The PDK used here is ASAP7 with modified .lib files: the timing, capacitance and power values were changed, while the .lef, .gds and wire RC files are unchanged. All results below are for the modified .lib, and differ from what the original PDK gives.

--- src/rtl/stack_ctrl_if.sv ---
// Command, memory-bus and result signals of the stack access engine.
// The controller uses the master modport; the register file / memory side uses slave.
interface stack_ctrl_if;
  logic        cmd_valid;
  logic        cmd_ready;
  logic [1:0]  cmd_op;
  logic [15:0] push_data;
  logic [7:0]  sp_in;

  logic        mem_req;
  logic        mem_we;
  logic [15:0] mem_addr;
  logic [7:0]  mem_wdata;
  logic        mem_ack;
  logic [7:0]  mem_rdata;

  logic        done;
  logic        sp_write;
  logic [7:0]  sp_new;
  logic [15:0] pull_data;
  logic        overflow;
  logic        underflow;

  modport master (
    input  cmd_valid, cmd_op, push_data, sp_in, mem_ack, mem_rdata,
    output cmd_ready, mem_req, mem_we, mem_addr, mem_wdata,
    output done, sp_write, sp_new, pull_data, overflow, underflow
  );

  modport slave (
    output cmd_valid, cmd_op, push_data, sp_in, mem_ack, mem_rdata,
    input  cmd_ready, mem_req, mem_we, mem_addr, mem_wdata,
    input  done, sp_write, sp_new, pull_data, overflow, underflow
  );
endinterface

--- src/rtl/stack_ctrl.sv ---
// Stack access engine: runs 8/16-bit push/pull commands against a downward-growing
// page-resident stack with one req/ack memory handshake per byte.
module stack_ctrl #(
  parameter logic [7:0] STACK_PAGE = 8'h01
) (
  input logic          clk,
  input logic          reset,
  stack_ctrl_if.master bus
);

  typedef enum logic [1:0] {StIdle, StAcc0, StAcc1, StFin} state_e;

  state_e      state_q, state_d;
  logic [1:0]  op_q, op_d;
  logic [7:0]  sp_q, sp_d;
  logic [7:0]  push_lo_q, push_lo_d;
  logic [7:0]  pull_lo_q, pull_lo_d;

  logic        mem_req_q, mem_req_d;
  logic        mem_we_q, mem_we_d;
  logic [15:0] mem_addr_q, mem_addr_d;
  logic [7:0]  mem_wdata_q, mem_wdata_d;
  logic        done_q, done_d;
  logic        sp_write_q, sp_write_d;
  logic [7:0]  sp_new_q, sp_new_d;
  logic [15:0] pull_data_q, pull_data_d;
  logic        overflow_q, overflow_d;
  logic        underflow_q, underflow_d;

  // op bit 0 selects pull, bit 1 selects the 16-bit form
  logic in_push, in_wide, in_ovf, in_unf;
  logic op_push, op_wide;
  logic [7:0] sp_in_inc1, sp_dec1, sp_dec2, sp_inc1, sp_inc2;

  assign in_push = ~bus.cmd_op[0];
  assign in_wide = bus.cmd_op[1];
  assign in_ovf  = in_push & (in_wide ? (bus.sp_in <= 8'h01) : (bus.sp_in == 8'h00));
  assign in_unf  = ~in_push & (in_wide ? (bus.sp_in >= 8'hFE) : (bus.sp_in == 8'hFF));

  assign op_push = ~op_q[0];
  assign op_wide = op_q[1];

  assign sp_in_inc1 = bus.sp_in + 8'd1;
  assign sp_dec1    = sp_q - 8'd1;
  assign sp_dec2    = sp_q - 8'd2;
  assign sp_inc1    = sp_q + 8'd1;
  assign sp_inc2    = sp_q + 8'd2;

  always_comb begin
    state_d     = state_q;
    op_d        = op_q;
    sp_d        = sp_q;
    push_lo_d   = push_lo_q;
    pull_lo_d   = pull_lo_q;
    mem_req_d   = mem_req_q;
    mem_we_d    = mem_we_q;
    mem_addr_d  = mem_addr_q;
    mem_wdata_d = mem_wdata_q;
    sp_new_d    = sp_new_q;
    pull_data_d = pull_data_q;
    done_d      = 1'b0;
    sp_write_d  = 1'b0;
    overflow_d  = 1'b0;
    underflow_d = 1'b0;

    unique case (state_q)
      StIdle: begin
        if (bus.cmd_valid) begin
          op_d      = bus.cmd_op;
          sp_d      = bus.sp_in;
          push_lo_d = bus.push_data[7:0];
          if (in_ovf || in_unf) begin
            // Rejected commands skip the bus entirely and report in FIN.
            state_d     = StFin;
            done_d      = 1'b1;
            overflow_d  = in_ovf;
            underflow_d = in_unf;
            sp_new_d    = bus.sp_in;
          end else begin
            state_d    = StAcc0;
            mem_req_d  = 1'b1;
            mem_we_d   = in_push;
            mem_addr_d = {STACK_PAGE, (in_push ? bus.sp_in : sp_in_inc1)};
            if (in_push) begin
              mem_wdata_d = in_wide ? bus.push_data[15:8] : bus.push_data[7:0];
            end else begin
              mem_wdata_d = 8'h00;
            end
          end
        end
      end

      StAcc0: begin
        if (bus.mem_ack) begin
          if (op_wide) begin
            // Second byte is requested on the ack edge with no idle gap.
            state_d     = StAcc1;
            pull_lo_d   = bus.mem_rdata;
            mem_addr_d  = {STACK_PAGE, (op_push ? sp_dec1 : sp_inc2)};
            mem_wdata_d = op_push ? push_lo_q : 8'h00;
          end else begin
            state_d    = StFin;
            mem_req_d  = 1'b0;
            done_d     = 1'b1;
            sp_write_d = 1'b1;
            sp_new_d   = op_push ? sp_dec1 : sp_inc1;
            if (!op_push) begin
              pull_data_d = {8'h00, bus.mem_rdata};
            end
          end
        end
      end

      StAcc1: begin
        if (bus.mem_ack) begin
          state_d    = StFin;
          mem_req_d  = 1'b0;
          done_d     = 1'b1;
          sp_write_d = 1'b1;
          sp_new_d   = op_push ? sp_dec2 : sp_inc2;
          if (!op_push) begin
            pull_data_d = {bus.mem_rdata, pull_lo_q};
          end
        end
      end

      StFin: begin
        state_d = StIdle;
      end

      default: begin
        state_d = StIdle;
      end
    endcase
  end

  always_ff @(posedge clk) begin
    if (reset) begin
      state_q     <= StIdle;
      op_q        <= 2'b00;
      sp_q        <= 8'h00;
      push_lo_q   <= 8'h00;
      pull_lo_q   <= 8'h00;
      mem_req_q   <= 1'b0;
      mem_we_q    <= 1'b0;
      mem_addr_q  <= 16'h0000;
      mem_wdata_q <= 8'h00;
      done_q      <= 1'b0;
      sp_write_q  <= 1'b0;
      sp_new_q    <= 8'hFF;
      pull_data_q <= 16'h0000;
      overflow_q  <= 1'b0;
      underflow_q <= 1'b0;
    end else begin
      state_q     <= state_d;
      op_q        <= op_d;
      sp_q        <= sp_d;
      push_lo_q   <= push_lo_d;
      pull_lo_q   <= pull_lo_d;
      mem_req_q   <= mem_req_d;
      mem_we_q    <= mem_we_d;
      mem_addr_q  <= mem_addr_d;
      mem_wdata_q <= mem_wdata_d;
      done_q      <= done_d;
      sp_write_q  <= sp_write_d;
      sp_new_q    <= sp_new_d;
      pull_data_q <= pull_data_d;
      overflow_q  <= overflow_d;
      underflow_q <= underflow_d;
    end
  end

  assign bus.cmd_ready = (state_q == StIdle);
  assign bus.mem_req   = mem_req_q;
  assign bus.mem_we    = mem_we_q;
  assign bus.mem_addr  = mem_addr_q;
  assign bus.mem_wdata = mem_wdata_q;
  assign bus.done      = done_q;
  assign bus.sp_write  = sp_write_q;
  assign bus.sp_new    = sp_new_q;
  assign bus.pull_data = pull_data_q;
  assign bus.overflow  = overflow_q;
  assign bus.underflow = underflow_q;

endmodule

--- src/flat_wrapper.sv ---
// flat-port wrapper written by rule: the top's interface ports become plain ports
module stack_ctrl_flat 
#(
  parameter logic [7:0] STACK_PAGE = 8'h01
)
  (clk, reset, bus_cmd_valid, bus_cmd_op, bus_push_data, bus_sp_in, bus_mem_ack, bus_mem_rdata, bus_cmd_ready, bus_mem_req, bus_mem_we, bus_mem_addr, bus_mem_wdata, bus_done, bus_sp_write, bus_sp_new, bus_pull_data, bus_overflow, bus_underflow);
  stack_ctrl_if bus_i ();
  input logic clk;
  input logic reset;
  input wire logic [$bits(bus_i.cmd_valid)-1:0] bus_cmd_valid;
  input wire logic [$bits(bus_i.cmd_op)-1:0] bus_cmd_op;
  input wire logic [$bits(bus_i.push_data)-1:0] bus_push_data;
  input wire logic [$bits(bus_i.sp_in)-1:0] bus_sp_in;
  input wire logic [$bits(bus_i.mem_ack)-1:0] bus_mem_ack;
  input wire logic [$bits(bus_i.mem_rdata)-1:0] bus_mem_rdata;
  output wire logic [$bits(bus_i.cmd_ready)-1:0] bus_cmd_ready;
  output wire logic [$bits(bus_i.mem_req)-1:0] bus_mem_req;
  output wire logic [$bits(bus_i.mem_we)-1:0] bus_mem_we;
  output wire logic [$bits(bus_i.mem_addr)-1:0] bus_mem_addr;
  output wire logic [$bits(bus_i.mem_wdata)-1:0] bus_mem_wdata;
  output wire logic [$bits(bus_i.done)-1:0] bus_done;
  output wire logic [$bits(bus_i.sp_write)-1:0] bus_sp_write;
  output wire logic [$bits(bus_i.sp_new)-1:0] bus_sp_new;
  output wire logic [$bits(bus_i.pull_data)-1:0] bus_pull_data;
  output wire logic [$bits(bus_i.overflow)-1:0] bus_overflow;
  output wire logic [$bits(bus_i.underflow)-1:0] bus_underflow;
  assign bus_i.cmd_valid = bus_cmd_valid;
  assign bus_i.cmd_op = bus_cmd_op;
  assign bus_i.push_data = bus_push_data;
  assign bus_i.sp_in = bus_sp_in;
  assign bus_i.mem_ack = bus_mem_ack;
  assign bus_i.mem_rdata = bus_mem_rdata;
  assign bus_cmd_ready = bus_i.cmd_ready;
  assign bus_mem_req = bus_i.mem_req;
  assign bus_mem_we = bus_i.mem_we;
  assign bus_mem_addr = bus_i.mem_addr;
  assign bus_mem_wdata = bus_i.mem_wdata;
  assign bus_done = bus_i.done;
  assign bus_sp_write = bus_i.sp_write;
  assign bus_sp_new = bus_i.sp_new;
  assign bus_pull_data = bus_i.pull_data;
  assign bus_overflow = bus_i.overflow;
  assign bus_underflow = bus_i.underflow;
  stack_ctrl #(.STACK_PAGE(STACK_PAGE)) u_core (.clk(clk), .reset(reset), .bus(bus_i));
endmodule
--- config.mk ---
export PLATFORM = asap7
export DESIGN_NAME = stack_ctrl_flat
export DESIGN_NICKNAME = d
export VERILOG_FILES = /design/src/rtl/stack_ctrl_if.sv /design/src/rtl/stack_ctrl.sv /design/src/flat_wrapper.sv
export SDC_FILE = /design/constraint.sdc
export NUM_CORES = 1
export LEC_CHECK = 0
export ABC_AREA = 1
export BUFFER_PORTS_ARGS = -buffer_cell BUFx3_ASAP7_75t_R
export CELL_PAD_IN_SITES_DETAIL_PLACEMENT = 1
export CELL_PAD_IN_SITES_GLOBAL_PLACEMENT = 1
export CORE_AREA = 1 1 13.3 13.5
export CORNER = TC
export CTS_BUF_LIST = BUFx4_ASAP7_75t_R BUFx8_ASAP7_75t_R BUFx16f_ASAP7_75t_R
export CTS_CLUSTER_DIAMETER = 20
export CTS_CLUSTER_SIZE = 28
export DETAILED_ROUTE_END_ITERATION = 10
export DIE_AREA = 0 0 14.3 14.5
export PLACE_DENSITY_LB_ADDON = 0.1
export SYNTH_ARGS = -nofsm -noshare
export SYNTH_HDL_FRONTEND = slang
export SYNTH_SLANG_ARGS = --single-unit
export TC_NLDM_LIB_FILES = /design/modified/asap7sc7p5t_AO_RVT_TT_nldm_211120.lib /design/modified/asap7sc7p5t_INVBUF_RVT_TT_nldm_220122.lib /design/modified/asap7sc7p5t_OA_RVT_TT_nldm_211120.lib /design/modified/asap7sc7p5t_SIMPLE_RVT_TT_nldm_211120.lib /design/modified/asap7sc7p5t_SEQ_RVT_TT_nldm_220123.lib
export TNS_END_PERCENT = 5
--- constraint.sdc ---
# times in ps, capacitances in fF
create_clock -name clk -period 730 [get_ports clk]
set_input_delay 219 -clock clk [delete_from_list [all_inputs] [get_ports clk]]
set_output_delay 219 -clock clk [all_outputs]
set_load 1 [all_outputs]
--- asap7_excerpts/config.mk ---
# Some lines of asap7/config.mk
# The design's config.mk overrides what is set with ?=.
export DONT_USE_CELLS          = *x1p*_ASAP7* *xp*_ASAP7*
export DONT_USE_CELLS          += SDF* ICG*
export PLACE_DENSITY ?= 0.60
export MIN_ROUTING_LAYER       ?= M2
export MIN_CLK_ROUTING_LAYER   ?= M4
export MAX_ROUTING_LAYER       ?= M7
--- asap7_excerpts/tech.lef ---
# Some lines of asap7/lef/asap7_tech_1x_201209.lef
LAYER M1
  TYPE ROUTING ;
  DIRECTION VERTICAL ;
  PITCH 0.036 ;
  WIDTH 0.018 ;
END M1
LAYER M2
  TYPE ROUTING ;
  DIRECTION HORIZONTAL ;
  WIDTH 0.018 ;
  PITCH 0.045 0.036 ;
END M2
LAYER M3
  TYPE ROUTING ;
  DIRECTION VERTICAL ;
  PITCH 0.036 ;
  WIDTH 0.018 ;
END M3
LAYER M4
  TYPE ROUTING ;
  DIRECTION HORIZONTAL ;
  PITCH 0.048 ;
  WIDTH 0.024 ;
END M4
LAYER M5
  TYPE ROUTING ;
  DIRECTION VERTICAL ;
  PITCH 0.048 ;
  WIDTH 0.024 ;
END M5
LAYER M6
  TYPE ROUTING ;
  DIRECTION HORIZONTAL ;
  PITCH 0.064 ;
  WIDTH 0.032 ;
END M6
LAYER M7
  TYPE ROUTING ;
  DIRECTION VERTICAL ;
  PITCH 0.064 ;
  WIDTH 0.032 ;
  TYPE ROUTING ;
  DIRECTION VERTICAL ;
END M7
# Some lines of asap7/lef/asap7sc7p5t_28_R_1x_220121a.lef
SITE asap7sc7p5t
  CLASS CORE ;
  SIZE 0.054 BY 0.270 ;
END asap7sc7p5t
--- asap7_excerpts/setRC.tcl ---
# Some lines of asap7/setRC.tcl
# Resistance in kohm and capacitance in fF, per um of wire. Final timing uses extracted values instead.
set_layer_rc -layer M2 -resistance 4.62311E-02 -capacitance 1.84542E-01
set_layer_rc -layer M3 -resistance 3.63251E-02 -capacitance 1.53955E-01
set_layer_rc -layer M4 -resistance 2.03083E-02 -capacitance 1.89434E-01
set_layer_rc -layer M5 -resistance 1.93005E-02 -capacitance 1.71593E-01
set_layer_rc -layer M6 -resistance 1.18619E-02 -capacitance 1.76146E-01
set_layer_rc -layer M7 -resistance 1.25311E-02 -capacitance 1.47030E-01
set_wire_rc -signal -resistance 3.23151E-02 -capacitance 1.73323E-01
set_wire_rc -clock -resistance 5.13971E-02 -capacitance 1.44549E-01
--- asap7_excerpts/modified/cells.lib ---
/* modified .lib (not the original values) */
/* An excerpt, not the whole library; the values are the modified ones that the flow read. Cells:
   for some kinds of gate, the type with the most instances after synthesis (run 1). It also covers
   part of the worst setup path after layout (run 1). Delay tables are given for some arcs of that
   path, cut to the rows and columns near its slews and loads. The other tables are samples, cut to
   their first index points. All files have the units and conditions of the first. Everything else
   is left out. */
/* /design/modified/asap7sc7p5t_AO_RVT_TT_nldm_211120.lib (modified) */
library (asap7sc7p5t_AO_RVT_TT_nldm_211120) {
  delay_model : table_lookup;
  capacitive_load_unit (1,ff);
  leakage_power_unit : "1pW";
  time_unit : "1ps";
  voltage_unit : "1V";
  input_threshold_pct_fall : 50;
  input_threshold_pct_rise : 50;
  nom_voltage : 0.7;
  output_threshold_pct_fall : 50;
  output_threshold_pct_rise : 50;
  slew_lower_threshold_pct_fall : 10;
  slew_lower_threshold_pct_rise : 10;
  slew_upper_threshold_pct_fall : 90;
  slew_upper_threshold_pct_rise : 90;
  lu_table_template (delay_template_7x7_x1) {
    variable_1 : input_net_transition;
    variable_2 : total_output_net_capacitance;
  }
  cell (AO21x1_ASAP7_75t_R) {
    area : 0.08748;
    leakage_power () {
      value : 178.36;
    }
    pin (Y) {
      direction : output;
      function : "(A1 * A2) + (B)";
      timing () {
        related_pin : "A1";
        timing_sense : positive_unate;
        timing_type : combinational;
        cell_rise (delay_template_7x7_x1) {
          index_1 ("5, 10, 20");
          index_2 ("0.72, 1.44, 2.88");
          values ( \
            "19.1845, 22.9499, 29.7921", \
            "20.4592, 24.2228, 31.0587", \
            "22.8008, 26.5684, 33.4182" \
          );
        }
      }
    }
    pin (A1) {
      direction : input;
      capacitance : 0.67279;
    }
    pin (A2) {
      direction : input;
      capacitance : 0.689724;
    }
    pin (B) {
      direction : input;
      capacitance : 0.690592;
    }
  }
}
/* /design/modified/asap7sc7p5t_INVBUF_RVT_TT_nldm_220122.lib (modified) */
library (asap7sc7p5t_INVBUF_RVT_TT_nldm_211120) {
  lu_table_template (delay_template_7x7_x1) {
    variable_1 : input_net_transition;
    variable_2 : total_output_net_capacitance;
  }
  cell (BUFx2_ASAP7_75t_R) {
    area : 0.0729;
    leakage_power () {
      value : 111.869;
    }
    pin (Y) {
      direction : output;
      function : "A";
    }
    pin (A) {
      direction : input;
      capacitance : 0.582364;
    }
  }
  cell (BUFx3_ASAP7_75t_R) {
    area : 0.08748;
    pin (Y) {
      direction : output;
      function : "A";
      timing () {
        related_pin : "A";
        timing_sense : positive_unate;
        timing_type : combinational;
        cell_fall (delay_template_7x7_x1) {
          index_1 ("5, 10, 20, 40");
          index_2 ("1.44, 2.88");
          values ( \
            "27.4552, 31.1301", \
            "30.2493, 33.9346", \
            "36.3371, 39.9901", \
            "46.5772, 50.42" \
          );
        }
      }
    }
    pin (A) {
      direction : input;
      capacitance : 0.686253;
    }
  }
  cell (INVx1_ASAP7_75t_R) {
    area : 0.04374;
    leakage_power () {
      value : 61.9021;
    }
    pin (Y) {
      direction : output;
      function : "!A";
      timing () {
        related_pin : "A";
        timing_sense : negative_unate;
        timing_type : combinational;
        cell_rise (delay_template_7x7_x1) {
          index_1 ("5, 10");
          index_2 ("0.72, 1.44, 2.88");
          values ( \
            "11.3277, 16.1396, 25.5438", \
            "14.267, 19.0501, 28.3932" \
          );
        }
      }
    }
    pin (A) {
      direction : input;
      capacitance : 0.725316;
    }
  }
}
/* /design/modified/asap7sc7p5t_OA_RVT_TT_nldm_211120.lib (modified) */
library (asap7sc7p5t_OA_RVT_TT_nldm_211120) {
  lu_table_template (delay_template_7x7_x1) {
    variable_1 : input_net_transition;
    variable_2 : total_output_net_capacitance;
  }
  power_lut_template (power_template_7x7_x1) {
    variable_1 : input_transition_time;
    variable_2 : total_output_net_capacitance;
  }
  cell (OA21x2_ASAP7_75t_R) {
    area : 0.10206;
    leakage_power () {
      value : 264.955;
    }
    pin (Y) {
      direction : output;
      function : "(A1 * B) + (A2 * B)";
      timing () {
        related_pin : "A1";
        timing_sense : positive_unate;
        timing_type : combinational;
        cell_rise (delay_template_7x7_x1) {
          index_1 ("5, 10");
          index_2 ("1.44, 2.88, 5.76");
          values ( \
            "23.3487, 27.4311, 34.5167", \
            "25.0323, 29.1119, 36.1887" \
          );
        }
      }
      internal_power () {
        related_pin : "B";
        when : "(!A1 * A2)";
        rise_power (power_template_7x7_x1) {
          index_1 ("5, 10");
          index_2 ("1.44, 2.88, 5.76");
          values ( \
            "0.161334, 0.16913, 0.177041", \
            "0.157895, 0.165456, 0.173568" \
          );
        }
      }
    }
    pin (A1) {
      direction : input;
      capacitance : 0.504762;
    }
    pin (A2) {
      direction : input;
      capacitance : 0.532251;
    }
    pin (B) {
      direction : input;
      capacitance : 0.521115;
    }
  }
}
/* /design/modified/asap7sc7p5t_SIMPLE_RVT_TT_nldm_211120.lib (modified) */
library (asap7sc7p5t_SIMPLE_RVT_TT_nldm_211120) {
  lu_table_template (delay_template_7x7_x1) {
    variable_1 : input_net_transition;
    variable_2 : total_output_net_capacitance;
  }
  power_lut_template (power_template_7x7_x1) {
    variable_1 : input_transition_time;
    variable_2 : total_output_net_capacitance;
  }
  cell (AND2x4_ASAP7_75t_R) {
    area : 0.1458;
    pin (Y) {
      direction : output;
      function : "(A * B)";
      timing () {
        related_pin : "A";
        timing_sense : positive_unate;
        timing_type : combinational;
        cell_fall (delay_template_7x7_x1) {
          index_1 ("80, 160");
          index_2 ("2.88, 5.76, 11.52, 23.04");
          values ( \
            "39.3225, 42.6189, 47.9458, 57.4503", \
            "52.4554, 56.0429, 61.6907, 71.3157" \
          );
        }
      }
    }
    pin (A) {
      direction : input;
      capacitance : 0.930766;
    }
    pin (B) {
      direction : input;
      capacitance : 0.897639;
    }
  }
  cell (AND3x1_ASAP7_75t_R) {
    area : 0.08748;
    leakage_power () {
      value : 83.6308;
    }
    pin (Y) {
      direction : output;
      function : "(A * B * C)";
    }
    pin (A) {
      direction : input;
      capacitance : 0.536677;
    }
    pin (B) {
      direction : input;
      capacitance : 0.503244;
    }
    pin (C) {
      direction : input;
      capacitance : 0.502584;
    }
  }
  cell (NAND2x1_ASAP7_75t_R) {
    area : 0.08748;
    leakage_power () {
      value : 95.7973;
    }
    pin (Y) {
      direction : output;
      function : "(!A) + (!B)";
      timing () {
        related_pin : "A";
        timing_sense : negative_unate;
        timing_type : combinational;
        cell_rise (delay_template_7x7_x1) {
          index_1 ("5, 10");
          index_2 ("0.72, 1.44");
          values ( \
            "12.5563, 16.143", \
            "14.6319, 18.3363" \
          );
        }
      }
    }
    pin (A) {
      direction : input;
      capacitance : 0.881263;
    }
    pin (B) {
      direction : input;
      capacitance : 0.881395;
    }
  }
  cell (NOR2x1_ASAP7_75t_R) {
    area : 0.08748;
    leakage_power () {
      value : 105.861;
    }
    pin (Y) {
      direction : output;
      function : "(!A * !B)";
      timing () {
        related_pin : "A";
        timing_sense : negative_unate;
        timing_type : combinational;
        cell_rise (delay_template_7x7_x1) {
          index_1 ("5, 10");
          index_2 ("0.72, 1.44");
          values ( \
            "8.54645, 11.13", \
            "9.93105, 12.535" \
          );
        }
      }
      internal_power () {
        related_pin : "B";
        rise_power (power_template_7x7_x1) {
          index_1 ("5, 10");
          index_2 ("0.72, 1.44");
          values ( \
            "0.228081, 0.232551", \
            "0.22085, 0.227728" \
          );
        }
      }
    }
    pin (A) {
      direction : input;
      capacitance : 1.1015;
    }
    pin (B) {
      direction : input;
      capacitance : 1.1189;
    }
  }
  cell (OR3x1_ASAP7_75t_R) {
    area : 0.08748;
    leakage_power () {
      value : 84.9564;
    }
    pin (Y) {
      direction : output;
      function : "(A) + (B) + (C)";
      timing () {
        related_pin : "A";
        timing_sense : positive_unate;
        timing_type : combinational;
        cell_rise (delay_template_7x7_x1) {
          index_1 ("5, 10");
          index_2 ("0.72, 1.44, 2.88");
          values ( \
            "12.7725, 15.7104, 21.2935", \
            "14.3812, 17.3135, 22.9054" \
          );
        }
      }
    }
    pin (A) {
      direction : input;
      capacitance : 0.526443;
    }
    pin (B) {
      direction : input;
      capacitance : 0.492225;
    }
    pin (C) {
      direction : input;
      capacitance : 0.49248;
    }
  }
  cell (TIELOx1_ASAP7_75t_R) {
    area : 0.04374;
    leakage_power () {
      value : 2.00326;
    }
    pin (L) {
      direction : output;
      function : "0";
    }
  }
  cell (XOR2x2_ASAP7_75t_R) {
    area : 0.16038;
    leakage_power () {
      value : 210.58;
    }
    pin (Y) {
      direction : output;
      function : "(A * !B) + (!A * B)";
      timing () {
        related_pin : "A";
        timing_sense : positive_unate;
        timing_type : combinational;
        when : "!B";
        cell_rise (delay_template_7x7_x1) {
          index_1 ("5, 10, 20");
          index_2 ("1.44, 2.88, 5.76");
          values ( \
            "20.3816, 23.8383, 29.7624", \
            "21.449, 24.9032, 30.8273", \
            "23.428, 26.8662, 32.7696" \
          );
        }
      }
    }
    pin (A) {
      direction : input;
      capacitance : 0.782711;
    }
    pin (B) {
      direction : input;
      capacitance : 0.826226;
    }
  }
}
/* /design/modified/asap7sc7p5t_SEQ_RVT_TT_nldm_220123.lib (modified) */
library (asap7sc7p5t_SEQ_RVT_TT_nldm_220123) {
  lu_table_template (delay_template_7x7) {
    variable_1 : input_net_transition;
    variable_2 : total_output_net_capacitance;
  }
  power_lut_template (passive_power_template_7x1) {
    variable_1 : input_transition_time;
  }
  cell (DFFHQNx1_ASAP7_75t_R) {
    area : 0.2916;
    leakage_power () {
      value : 206.763;
    }
    pin (QN) {
      direction : output;
      function : "IQN";
      timing () {
        related_pin : "CLK";
        timing_sense : non_unate;
        timing_type : rising_edge;
        cell_fall (delay_template_7x7) {
          index_1 ("20, 40, 80, 160");
          index_2 ("5.76, 11.52");
          values ( \
            "116.104, 147.467", \
            "124.661, 156.048", \
            "136.439, 167.813", \
            "152.295, 183.692" \
          );
        }
      }
    }
    pin (CLK) {
      direction : input;
      capacitance : 0.588673;
      internal_power () {
        when : "(!D * !QN)";
        fall_power (passive_power_template_7x1) {
          index_1 ("5, 10");
          values ( \
            "0.499238, 0.496252" \
          );
        }
      }
    }
    pin (D) {
      direction : input;
      capacitance : 0.692939;
    }
    ff (IQN,IQNN) {
      clocked_on : "CLK";
      next_state : "!D";
    }
  }
}
# results with the modified .lib
### Word-level counts from Yosys, hierarchy flattened

Index checks and enable logic that the tools add are counted.

* flip-flop bits (word level): 82
* logic and storage cells: 106

* multiplexer cells: 50
* reduce and logical (&&, ||, !) cells: 15
* $add $sub $neg: 5
* eq/ne operators: 13
* bitwise logic cells: 6
* order comparisons: 2

Operators with widths (number)
* 16-bit two-way mux: 9
* 8-bit two-way mux: 16
* 16-bit case mux with 2 select lines: 2
* 8-bit case mux with 3 select lines: 1
* 6-bit AND reduction: 3
* 8-bit by 1-bit adder with 8-bit output, second input constant: 2
* 8-bit case mux with 2 select lines: 1
* 1-bit two-way mux: 13
* 2-bit != test, second input constant: 5
* 3-bit AND reduction: 3
* 8-bit by 2-bit adder with 8-bit output, second input constant: 1
* 8-bit == test, second input constant: 1
* 8-bit >= comparator, second input constant: 1
* 8-bit by 1-bit less-or-equal comparator with 1-bit output, second input constant: 1
* 8-bit logical NOT: 1
* 2-bit two-way mux: 4
* 2-bit by 1-bit != test with 1-bit output, second input constant: 4
* 2-bit case mux with 4 select lines: 1
* 8-bit by 1-bit subtractor with 8-bit output, second input constant: 1
* 8-bit by 2-bit subtractor with 8-bit output, second input constant: 1
* 1-bit case mux with 3 select lines: 2
* 5-bit AND reduction: 1
* 2-bit == test, second input constant: 2
* 1-bit inverter: 4
* other kinds (9): 11

### Longest topological paths before layout

Gate-level depths: netlist (run 1).

* depth after elaboration: 7
* mapped depth: 10
* gate-level depth less buffers: 9

### Least setup slack after synthesis (run 1)

Ideal clock, no wire load.

* path type: input-to-reg
* start point: in bus_cmd_op[0]
* end point: reg u_core.mem_addr_q[0], in the netlist u_core.bus.mem_addr[0]
* cell stages on the path: 8
* path buffers: 2
* arrival: 475.1 ps
* library setup time: 32.5 ps
* setup slack: 222.4 ps
* data required time: 697.5 ps
* cell sequence: BUFx3 NOR2x1 NAND3x1 NOR2x1 OAI21x1 NAND2x2 BUFx6f AOI21x1

* longest elaborated chain between the ends: 5

RTL lines
* start, declared: line flat_wrapper.sv:11 `input wire logic [$bits(bus_i.cmd_op)-1:0] bus_cmd_op;`
* 1-bit inverter: line stack_ctrl.sv:35 `assign in_push = ~bus.cmd_op[0];`
* 1-bit AND: line stack_ctrl.sv:37 `assign in_ovf = in_push & (in_wide ? (bus.sp_in <= 8'h01) : (bus.sp_in == 8'h00));`
* 1-bit logical OR: line stack_ctrl.sv:72 `if (in_ovf || in_unf) begin`
* 2-bit != test (no source line)
* 5-bit AND reduction (no source line)
* end signal, assigned: line stack_ctrl.sv:162 `mem_addr_q <= mem_addr_d;`
* end, declared: line stack_ctrl.sv:21 `logic [15:0] mem_addr_q, mem_addr_d;`

Parallel ways exist; a longest one is shown, timed or not. The select of a mux whose other input is x is not followed.
A chain may end at the register's enable or synchronous reset.

### Worst setup path after layout (run 1)

* start point: reg u_core.state_q[1]
* end point: out bus_cmd_ready

* longest elaborated chain between the ends: 1

RTL lines
* start, declared: line stack_ctrl.sv:13 `state_e state_q, state_d;`
* start signal, assigned: line stack_ctrl.sv:139 `state_q <= StIdle;`
* start signal, assigned: line stack_ctrl.sv:155 `state_q <= state_d;`
* 2-bit logical NOT: line stack_ctrl.sv:173 `assign bus.cmd_ready = (state_q == StIdle);`
* end, declared: line flat_wrapper.sv:16 `output wire logic [$bits(bus_i.cmd_ready)-1:0] bus_cmd_ready;`

No other way between the ends.

### Use of the excerpt's cells after synthesis (run 1)

Cells by type
* DFFHQNx1: number 75, area 21.870 sq um
* INVx1: number 73, area 3.193 sq um
* OA21x2: number 72, area 7.348 sq um
* NOR2x1: number 64, area 5.599 sq um
* AO21x1: number 39, area 3.412 sq um
* BUFx2: number 38, area 2.770 sq um
* NAND2x1: number 37, area 3.237 sq um
* AND3x1: number 30, area 2.624 sq um
* XOR2x2: number 13, area 2.085 sq um
* OR3x1: number 10, area 0.875 sq um
* BUFx3: number 7, area 0.612 sq um
* AND2x4: number 2, area 0.292 sq um
* TIELOx1: number 1, area 0.044 sq um
* other types (23): number 141, area 16.519 sq um
* all cells: number 602, area 70.480 sq um

### Slew, load and delay along the final worst setup path (run 1)

With extracted wires. A load is pins plus wire; the timer also models wire resistance, so a delay can differ from the table's value at that load.

* path type: reg-to-output
* clock arrival at the launching flip-flop: 118.4 ps

Arc by arc
* DFFHQNx1: pins CLK to QN, edge in and out rise to fall, wire delay to the input 0.0 ps, input slew 47.4 ps, load 10.53 fF, arc delay 151.8 ps, arrival at the output 270.2 ps
* AND2x4: pins A to Y, edge in and out fall to fall, wire delay to the input 0.6 ps, input slew 134.9 ps, load 6.28 fF, arc delay 52.2 ps, arrival at the output 323.0 ps
* BUFx3: pins A to Y, edge in and out fall to fall, wire delay to the input 0.4 ps, input slew 18.7 ps, load 1.24 fF, arc delay 35.0 ps, arrival at the output 358.4 ps

* arrival: 358.6 ps
* data required time: 511.0 ps
* setup slack: 152.4 ps

# results with the modified .lib
==> out/metrics.csv, run 1 <==
metric;value;unit
area_growth;11.9;%
ys_ff_latch;75;
synthAdderAreaFrac;0;%
synth_comb_area_leader;compound AO/OA/AOI/OAI gates;
tightest_slew;279;ps
dp_cells;738;
syn_area;70.5;um2
busiest_layer;M2;
holdPathEnd;u_core.bus.sp_new[2]$_SDFFE_PP1P_;
die_x;14.3;um
cts_tree;built;
antenna_cells;0;
syn_inst;602;
path_clk_slew;48;ps
p_leak;77.7;nW
hold_depth;1;
hpwl;1.17;mm
ff2ff_path_depth;8;
clock-root-buffer;BUFx4;
placed_cell_area;76.9;um2
r2r_end;u_core.bus.mem_wdata[5]$_SDFFE_PP0P_;
ys_types;36;
path_max_fanout;7;
m4_usage;3.00;%
fin_crit;578;ps
grt_util_all_layers;9.35;%
portBuffers;85;
skew;9.05;ps
clock_latency;120;ps
outcome;finished, final reports clean;
grt_pass1_wl;2.48;mm
dr.pass1.iters;3;
finalPower;0.000388;W
nets;695;
r2r_start;u_core.state_q[1]$_SDFFE_PP0P_;
antenna_left;0;
synth-compound-area-share;30.4;%
critPathRequiredTime;511;ps
grtUsagem3;17.1;%
hold_path_startpoint;u_core.bus.sp_new[2]$_SDFFE_PP1P_;
grt_overflow_total;0;
clk_path_buf_depth;2;
whs;77.1;ps
wirelength;1.56;mm
tns;0;ps
hold_viol_final;0;
grt_setup_unrepaired;no;
drive_above_1_share;36.1;%
clkSinkCount;75;
maxCapViolCount;0;
first_global_vias;4959;
io-pin-count;93;
setup.worst_path.end_class;primary output;
fmaxAchievable;1.73;GHz
worstPathArrival;359;ps
m2_usage;22.9;%
place_congestion;0.573;
cts_max_level;3;
powerDensity;4920;nW/um2
grt_max_degree;61;
vias;5033;
ff_latch_area;21.9;um2
multi_input_area;40.6;um2
dieArea;207;um2
core;152;um2
fin_crit_sh;79.1;%
cts_hold_buf;0;
slew_headroom;12.7;%
n_fill_cell;1106;
cts_buffers;9;
die_h;14.5;um
drt_iter0_drc;84;
finalNonFillerCells;754;
num_rows;46;
yosys.area_share.simple;24.0;%
post_drt_wl_per_cell;2.07;um
post_cts_resized;0;
initial_core_util;46.3;%
viasPerCell;6.68;
avgSynthCellArea;0.117;um2
path_class;flop to primary output;
ff2ff_setup_slack;181;ps
cts_setup_buffers;0;
ys_warn_count;1;
setup_violations;0;
ys_seq_area_share;31.0;%
final_area;78.9;um2
start_kind;flop;
ir_worst_vdd;1230;uV
hold_path_class;flop to flop;
slew_viol_final;0;
drc;0;
synth-xor-area-share;3.19;%
==> cells in the final DEF, fill, tap and decap left out, types with 4 or more instances in the layout <==
master	n
AOI21x1	31
AO21x1	39
NAND2x1	37
OA211x2	6
XOR2x2	13
AND2x2	24
NOR2x2	4
AND3x1	30
BUFx4	9
INVx3	4
DFFHQNx1	75
OA21x2	72
BUFx3	87
TIELOx1	7
INVx4	4
OR3x1	10
INVx1	72
NOR2x1	64
OAI21x1	46
==> cell usage after synthesis (all sizes together) <==
master  number  area (um2)
INV         80        3.73
DFFHQN      75        21.9
OA21        72        7.35
NOR2        68        6.18
BUF         49        4.20
OAI21       46        5.37
NAND2       40        3.67
AO21        39        3.41
AND3        31        2.83
AOI21       31        3.62
AND2        26        2.39
XOR2        13        2.08
OR3         10       0.875
OA211        6       0.700
AOI22        3       0.437
NOR3         3       0.481
NAND3        2       0.321
AND4         1       0.102
AO221        1       0.146
AO22         1       0.131
OA22         1       0.146
OAI22        1       0.146
OR2          1      0.0875
TIELO        1      0.0437
XNOR2        1       0.160
==> cells by family (layout without fill, tap and decap cells) <==
family	Yosys count	count (layout)
other	1	7
XOR/XNOR	14	14
AO/OA/AOI/OAI	201	201
flip-flops	75	75
AND/OR/NAND/NOR	182	182
buffers and inverters	129	183
==> metrics by stage <==
stage | setup slack [ps] | util, %
detailed placement | 125 | 50.5
global route | 139 | 51.8
global placement | 132 | 50.5
CTS | 148 | 51.8
floorplan | 222 | -
finish | 152 | 51.8
==> power by group <==
| group | total, W | leakage (nW) | switching (W) | internal, W |
|---|---|---|---|---|
| clock | 0.000101 | 2.13 | 0.0000590 | 0.0000417 |
| combinational | 0.000150 | 60.6 | 0.0000831 | 0.0000665 |
| sequential | 0.000138 | 15.0 | 0.0000141 | 0.000124 |
| total | 0.000388 | 77.7 | 0.000156 | 0.000232 |
==> worst max path at each step <==
stage | slack (ps) | from | cells after the start | to
4_1_cts | 148 | u_core.state_q[1]$_SDFFE_PP0P_ | 2 | bus_cmd_ready
2_1_floorplan | 222 | bus_cmd_op[0] | 8 | u_core.bus.mem_addr[0]$_SDFFE_PP0P_
5_1_grt | 139 | u_core.state_q[1]$_SDFFE_PP0P_ | 2 | bus_cmd_ready
3_3_place_gp | 132 | bus_cmd_op[1] | 9 | u_core.bus.mem_addr[6]$_SDFFE_PP0P_
3_5_place_dp | 125 | bus_cmd_op[1] | 9 | u_core.bus.mem_addr[5]$_SDFFE_PP0P_
6_report | 152 | u_core.state_q[1]$_SDFFE_PP0P_ | 2 | bus_cmd_ready
==> cell type report <==
cell class                      instances  area share (%)
Tie cell                                7           0.388
Timing Repair Buffer                   87            9.65
Sequential cell                        75            27.7
Clock buffer                           10            1.57
Clock inverter                          6           0.998
Inverter                               80            4.77
Multi-Input combinational cell        397            51.5
Tap cell                               92            3.40
==> flip-flops by register name, indices dropped and copies added, names as in the netlist <==
| name | flops |
|---|---|
| u_core.pull_lo_q | 8 |
| u_core.state_q | 2 |
| u_core.bus.mem_wdata | 8 |
| u_core.bus.pull_data | 16 |
| u_core.bus.underflow | 1 |
| u_core.bus.overflow | 1 |
| u_core.bus.sp_new | 8 |
| u_core.bus.mem_addr | 9 |
| u_core.bus.sp_write | 1 |
| u_core.push_lo_q | 8 |
| u_core.bus.mem_req | 1 |
| u_core.op_q | 2 |
| u_core.bus.done | 1 |
| u_core.sp_q | 8 |
| u_core.bus.mem_we | 1 |
==> worst max-delay path: stages (launching register included) <==
cell and delay [ps]:
DFFHQNx1 152, AND2x4 52, BUFx3 35
==> metal layers <==
metal	up-vias	routed length, um
M7	-	0
M6	0	0
M5	0	44
M4	49	112
M3	210	699
M2	2729	706
M1	2045	-
(Power assumes the default switching activity.)
==> run 2, diff against run 1 <==
ABC_AREA = 0   (was 1)
CORE_AREA = 1 1 13.6 13.8   (was 1 1 13.3 13.5)
DIE_AREA = 0 0 14.6 14.8   (was 0 0 14.3 14.5)
clock period = 589 ps   (was 730 ps; I/O delays follow)
# results with the modified .lib
==> run 2 against run 1 <==
Non-clock buffer count is 7 higher. Clock power increased by 6%. Register-to-register slack lost 82 ps. Final cell count down 8.8%. Clock skew down 0.30 ps. Setup slack lost 110 ps. Critical path type unchanged. Largest cell class unchanged. Largest power group is now registers. Highest routed layer unchanged.
==> out/metrics.csv, run 2 <==
metric;value;unit;change
setup_violations;0;;unchanged
cts_setup_buffers;0;;unchanged
avgSynthCellArea;0.121;um2;was 0.117 um2
path_max_fanout;11;;was 7
die_x;14.6;um;was 14.3 um
hold_viol_final;0;;unchanged
placed_cell_area;72.1;um2;was 76.9 um2
wirelength_m2;669;um;was 706 um
clock-root-buffer;BUFx4;;unchanged
dominantRegCellSynth;DFFHQNx1;;unchanged
maxCapViolCount;0;;unchanged
cts_hold_buf;0;;unchanged
syn_area;68.1;um2;was 70.5 um2
powerDensity;5230;nW/um2;was 4920 nW/um2
ff_latch_area;21.9;um2;unchanged
syn_inst;562;;was 602
clk_path_buf_depth;2;;unchanged
num_rows;47;;was 46
place_congestion;0.529;;was 0.573
n_fill_cell;1078;;was 1106
cp_slowest_cell;DFFHQNx1;;unchanged
path_class;flop to primary output;;unchanged
dr_wl_m3;686;um;was 699 um
ys_seq_area_share;32.1;%;was 31.0%
die_h;14.8;um;was 14.5 um
cts_max_level;3;;unchanged
synth_top_area_share;32.1;%;was 31.0%
ys_types;36;;unchanged
io-pin-count;93;;unchanged
netSwitchingPower;0.000136;W;was 0.000156 W
clkSinkCount;75;;unchanged
drc;0;;unchanged
ff2ff_setup_slack;99;ps;was 181 ps
seqPwrFrac;40.5;%;was 35.5%
cts_tree;built;;unchanged
critPathRequiredTime;412;ps;was 511 ps
dp_cells;672;;was 738
dr.pass1.iters;3;;unchanged
drt_iter0_drc;126;;was 84
crit_chain;AND2x2 > BUFx3;;was AND2x4 > BUFx3
drive_above_1_share;42.3;%;was 36.1%
ys_warn_count;1;;unchanged
core;159;um2;was 152 um2
post_cts_resized;0;;unchanged
vias;4888;;was 5033
antenna_cells;0;;unchanged
topRoutingLayerUsed;M5;;unchanged
path_clk_slew;48;ps;about the same
final_area;73.7;um2;was 78.9 um2
start_kind;flop;;unchanged
area_growth;8.31;%;was 11.9%
worstPathArrival;371;ps;was 359 ps
setup.worst_path.end_class;primary output;;unchanged
ys_ff_latch;75;;unchanged
yosysTopAreaCell;DFFHQNx1;;unchanged
grt_max_degree;32;;was 61
nets;627;;was 695
grt_util_all_layers;8.72;%;was 9.35%
hpwl;1.08;mm;was 1.17 mm
fin_crit_sh;93.0;%;
p_leak;68.4;nW;was 77.7 nW
tns;0;ps;unchanged
first_global_vias;4637;;was 4959
slew_viol_final;0;;unchanged
p_comb_share;31.8;%;was 38.6%
internal_power;0.000250;W;was 0.000232 W
antenna_left;0;;unchanged
tightest_slew;270;ps;was 279 ps
portBuffers;85;;unchanged
viasPerCell;7.10;;was 6.68
finalNonFillerCells;688;;was 754
initial_core_util;42.8;%;was 46.3%
slowest_delay;164;ps;was 152 ps
dieArea;216;um2;was 207 um2
clock_latency;118;ps;was 120 ps
largest_reg_flops;16;;unchanged
route.m4.wl;101;um;was 112 um
multi_input_area;35.9;um2;was 40.6 um2
swShare;35.2;%;was 40.3%
wirelength;1.52;mm;was 1.56 mm
grt_overflow_total;0;;unchanged
fmaxAchievable;1.82;GHz;
yosys-top-cells-count;75 x DFFHQNx1, 65 x BUFx2, 63 x INVx1;;was 75 x DFFHQNx1, 73 x INVx1, 72 x OA21x2
async_flop_share;0;%;unchanged
hold_path_class;flop to flop;;unchanged
clkPwrFrac;27.7;%;was 26.0%
outcome;finished, final reports clean;;unchanged
cts_buffers;9;;unchanged
layout_common_cells;93 x BUFx3, 75 x DFFHQNx1, 62 x INVx1, 53 x NAND2x1, 49 x OA211x2;;was 87 x BUFx3, 75 x DFFHQNx1, 72 x INVx1, 72 x OA21x2, 64 x NOR2x1
synth.most_common_cell;DFFHQNx1;;unchanged
synthTopCellsByArea;DFFHQNx1 32%, OA211x2 8.4%, BUFx2 7.0%;;was DFFHQNx1 31%, OA21x2 10%, NOR2x1 7.9%
skew;8.75;ps;was 9.05 ps
fin_crit;548;ps;
post_drt_wl_per_cell;2.20;um;was 2.07 um
grt_setup_unrepaired;no;;unchanged
ir_worst_vdd;1260;uV;was 1230 uV
grt_pass1_wl;2.39;mm;was 2.48 mm
slew_headroom;15.8;%;was 12.7%
final_common_cell;BUFx3;;unchanged
-- run 2: path summary, 6_finish.rpt --
kind | to | from | cells after the start
hold / removal | u_core.bus.mem_addr[8]$_SDFFE_PP0P_ | u_core.bus.mem_addr[8]$_SDFFE_PP0P_ | 1
setup reg to reg | u_core.bus.mem_addr[7]$_SDFFE_PP0P_ | u_core.state_q[0]$_SDFFE_PP0P_ | 5
setup / recovery | bus_cmd_ready | u_core.state_q[0]$_SDFFE_PP0P_ | 2
hold reg to reg | u_core.bus.mem_addr[8]$_SDFFE_PP0P_ | u_core.bus.mem_addr[8]$_SDFFE_PP0P_ | 1
-- run 2: cells by family after synthesis --
logic type	synth area share, %
other cells	0.0642
compound gates	25.0
buf+inv	15.1
simple gates	20.9
xor+xnor	6.83
flops	32.1
-- run 2: power by group through the flow --
stage                     registers (W)  clock network (W)  logic [W]
after floorplan                0.000156                  0   0.000116
after global placement         0.000162                  0   0.000122
after detailed placement       0.000162                  0   0.000123
after CTS                      0.000156           0.000108   0.000123
after global routing           0.000157           0.000113   0.000129
final                          0.000156           0.000107   0.000123
-- run 2: layout make-up --
class,instances,share of cell area [%]
clock buffer,9,1.25
clock inverter,7,1.05
inverter,66,4.05
multi-input combinational,336,48.6
sequential,75,29.7
tap,94,3.72
tie,7,0.415
timing repair buffer,94,11.2
-- run 2: worst max-delay path, delay by kind of cell (launching register included) --
| kind | cells | cell delay [ps] |
|---|---|---|
| buffers and inverters | 1 | 36 |
| and+or+nand+nor | 1 | 51 |
| DFF | 1 | 164 |
-- run 2: per-stage QoR --
| step | util [%] | total power (W) | setup WS (ps) | hold slack, ps |
|---|---|---|---|---|
| floorplan | - | 0.000272 | 72.8 | 81.7 |
| global placement | 45.3 | 0.000284 | 56.9 | 85.9 |
| detailed placement | 45.3 | 0.000285 | 53.3 | 86.5 |
| CTS | 46.4 | 0.000388 | 39.3 | 80.9 |
| global route | 46.4 | 0.000399 | 24.9 | 74.9 |
| finish | 46.4 | 0.000386 | 41.0 | 84.1 |
-- run 2: per-layer routing --
metal | global-route usage, % | vias up
M7 | 0 | -
M6 | 0 | 0
M4 | 2.49 | 57
M1 | - | 1904
M3 | 16.3 | 232
M2 | 20.7 | 2695
M5 | 3.00 | 0
==> run 3, diff against run 2 <==
--- a/config.mk
+++ b/config.mk
@@ -19,2 +19,3 @@
 export PLACE_DENSITY_LB_ADDON = 0.1
+export SLEW_MARGIN = 25
 export SYNTH_ARGS = -nofsm -noshare
==> constraint.sdc (replaced) <==
# times in ps, capacitances in fF
create_clock -name clk -period 589 [get_ports clk]
set_input_delay 29.45 -clock clk [delete_from_list [all_inputs] [get_ports clk]]
set_output_delay 29.45 -clock clk [all_outputs]
set_load 1 [all_outputs]
# results with the modified .lib
==> run 3 against run 2 <==
Clock skew up 0.26 ps. Die area unchanged. Clock-buffer cell count up 4. Critical endpoint is now u_core.bus.sp_new[3]$_SDFFE_PP1P_. Highest routed layer unchanged.
==> out/metrics.csv, run 3 (synthesized netlist as in run 2, its figures left out) <==
metric;value;unit;change
path_max_fanout;12;;was 11
antenna_cells;0;;unchanged
cts_buffers;9;;unchanged
holdPathEnd;u_core.bus.underflow$_SDFF_PP0_;;was u_core.bus.mem_addr[8]$_SDFFE_PP0P_
critPathRequiredTime;688;ps;was 412 ps
r2r_start;u_core.state_q[1]$_SDFFE_PP0P_;;was u_core.state_q[0]$_SDFFE_PP0P_
fin_crit;485;ps;was 548 ps
path_class;flop to flop;;was flop to primary output
hold_viol_final;0;;unchanged
grt_pass1_wl;2.53;mm;was 2.39 mm
busiest_layer;M2;;unchanged
hold_path_startpoint;bus_cmd_valid;;was u_core.bus.mem_addr[8]$_SDFFE_PP0P_
nets;710;;was 627
first_global_vias;5125;;was 4637
drt_iter0_drc;107;;was 126
initial_core_util;42.8;%;unchanged
cts_tree;built;;unchanged
grt_util_all_layers;9.22;%;was 8.72%
clock-root-buffer;BUFx4;;unchanged
path_clk_slew;48;ps;about the same
start_kind;flop;;unchanged
die_h;14.8;um;unchanged
dieArea;216;um2;unchanged
hold_path_class;input pin to flop;;was flop to flop
drive_above_1_share;49.5;%;was 42.3%
io-pin-count;93;;unchanged
dp_cells;670;;was 672
grt_setup_unrepaired;no;;unchanged
hold_depth;4;;was 1
grtUsagem3;18.3;%;was 16.3%
fin_crit_sh;82.3;%;was 93.0%
layout_common_cells;93 x BUFx3, 83 x BUFx2, 75 x DFFHQNx1, 61 x INVx1, 53 x NAND2x1;;was 93 x BUFx3, 75 x DFFHQNx1, 62 x INVx1, 53 x NAND2x1, 49 x OA211x2
drc;0;;unchanged
clkSinkCount;75;;unchanged
ff2ff_path_depth;6;;was 5
outcome;finished, final reports clean;;unchanged
core;159;um2;unchanged
maxCapViolCount;0;;unchanged
grt_overflow_total;0;;unchanged
setup.worst_path.end_class;flop;;was primary output
cts_max_level;3;;unchanged
clock_latency;117;ps;was 118 ps
post_cts_resized;0;;unchanged
r2r_end;u_core.bus.sp_new[3]$_SDFFE_PP1P_;;was u_core.bus.mem_addr[7]$_SDFFE_PP0P_
hpwl;1.06;mm;was 1.08 mm
m4_usage;2.33;%;was 2.49%
portBuffers;85;;unchanged
viasPerCell;6.78;;was 7.10
place_congestion;0.542;;was 0.529
worstPathArrival;584;ps;was 371 ps
vias;5224;;was 4888
slew_headroom;40.9;%;was 15.8%
num_rows;47;;unchanged
grt_max_degree;39;;was 32
ff2ff_setup_slack;104;ps;was 99 ps
dr.pass1.iters;4;;was 3
skew;9.01;ps;was 8.75 ps
m2_usage;21.2;%;was 20.7%
powerDensity;5190;nW/um2;was 5230 nW/um2
slew_viol_final;0;;unchanged
clk_path_buf_depth;2;;unchanged
p_leak;73.7;nW;was 68.4 nW
wirelength;1.61;mm;was 1.52 mm
antenna_left;0;;unchanged
largest_reg_flops;16;;unchanged
area_growth;17.4;%;was 8.31%
setup_violations;0;;unchanged
tightest_slew;189;ps;was 270 ps
final_common_cell;BUFx3;;unchanged
tns;0;ps;unchanged
n_fill_cell;1161;;was 1078
post_drt_wl_per_cell;2.09;um;was 2.20 um
finalNonFillerCells;771;;was 688
fmaxAchievable;2.06;GHz;was 1.82 GHz
die_x;14.6;um;unchanged
ir_worst_vdd;1210;uV;was 1260 uV
[run 3: cell count changes in the layout (fill, tap and decap cells not counted), sizes merged]
| cell | delta |
|---|---|
| BUF | +87 |
| CKINVDC | -1 |
| INV | -3 |
[run 3: layout make-up]
cell class | instances | area [um2] | area share (%)
Multi-Input combinational cell | 336 | 35.9 | 44.9
Tie cell | 7 | 0.306 | 0.383
Timing Repair Buffer | 177 | 14.3 | 17.9
Inverter | 66 | 3.00 | 3.76
Clock buffer | 13 | 1.55 | 1.93
Sequential cell | 75 | 21.9 | 27.4
Tap cell | 94 | 2.74 | 3.43
Clock inverter | 3 | 0.262 | 0.328
[run 3: report_power, final]
| part | switching [W] | total [W] | internal [W] |
|---|---|---|---|
| registers | 0.0000111 | 0.000155 | 0.000144 |
| logic | 0.0000593 | 0.000136 | 0.0000768 |
| clock network | 0.0000649 | 0.000124 | 0.0000589 |
| total | 0.000135 | 0.000415 | 0.000280 |
[run 3: worst max-delay path, cell delays in order, from the launching register on]
cell and delay, ps:
DFFHQNx1 152, INVx2 63, NAND2x1 71, AO21x1 53
OAI21x1 41, NAND2x1 42, OA21x2 40
[run 3: worst max path at each step]
| stage | startpoint | endpoint | depth (start not counted) |
|---|---|---|---|
| after detailed placement | u_core.state_q[0]$_SDFFE_PP0P_ | u_core.bus.sp_new[4]$_SDFFE_PP1P_ | 6 |
| after global placement | u_core.state_q[0]$_SDFFE_PP0P_ | u_core.bus.sp_new[4]$_SDFFE_PP1P_ | 6 |
| after floorplan | u_core.state_q[0]$_SDFFE_PP0P_ | u_core.bus.mem_addr[0]$_SDFFE_PP0P_ | 10 |
| after global routing | u_core.state_q[1]$_SDFFE_PP0P_ | u_core.bus.sp_new[4]$_SDFFE_PP1P_ | 6 |
| after CTS | u_core.state_q[1]$_SDFFE_PP0P_ | u_core.bus.sp_new[4]$_SDFFE_PP1P_ | 6 |
| final | u_core.state_q[1]$_SDFFE_PP0P_ | u_core.bus.sp_new[3]$_SDFFE_PP1P_ | 6 |
[run 3: stage by stage]
| step | hold WS [ps] | utilization, % | instance area, um2 | setup slack [ps] | total power, W |
|---|---|---|---|---|---|
| 4_1_cts | 0.925 | 49.9 | 79.4 | 106 | 0.000416 |
| 3_3_place_gp | 75.0 | 45.2 | 71.9 | 128 | 0.000284 |
| 5_1_grt | 0.0190 | 50.3 | 79.9 | 79.0 | 0.000429 |
| 3_5_place_dp | 75.3 | 45.2 | 71.9 | 111 | 0.000285 |
| 6_report | 4.65 | 50.3 | 79.9 | 104 | 0.000415 |
| 2_1_floorplan | 41.5 | - | 68.4 | 155 | 0.000272 |
[run 3: what timing repair did]
item	4_1_cts	5_1_grt
hold buffers	78	5
setup endpoints to repair	0	0
hold endpoints to repair	72	5
setup buffers	0	0
[run 3: layer usage]
layer | routed length (um) | part of all wire, %
M4 | 105 | 6.5
M6 | 0 | 0
M3 | 770 | 48
M7 | 0 | 0
M2 | 681 | 42
M5 | 53 | 3.3
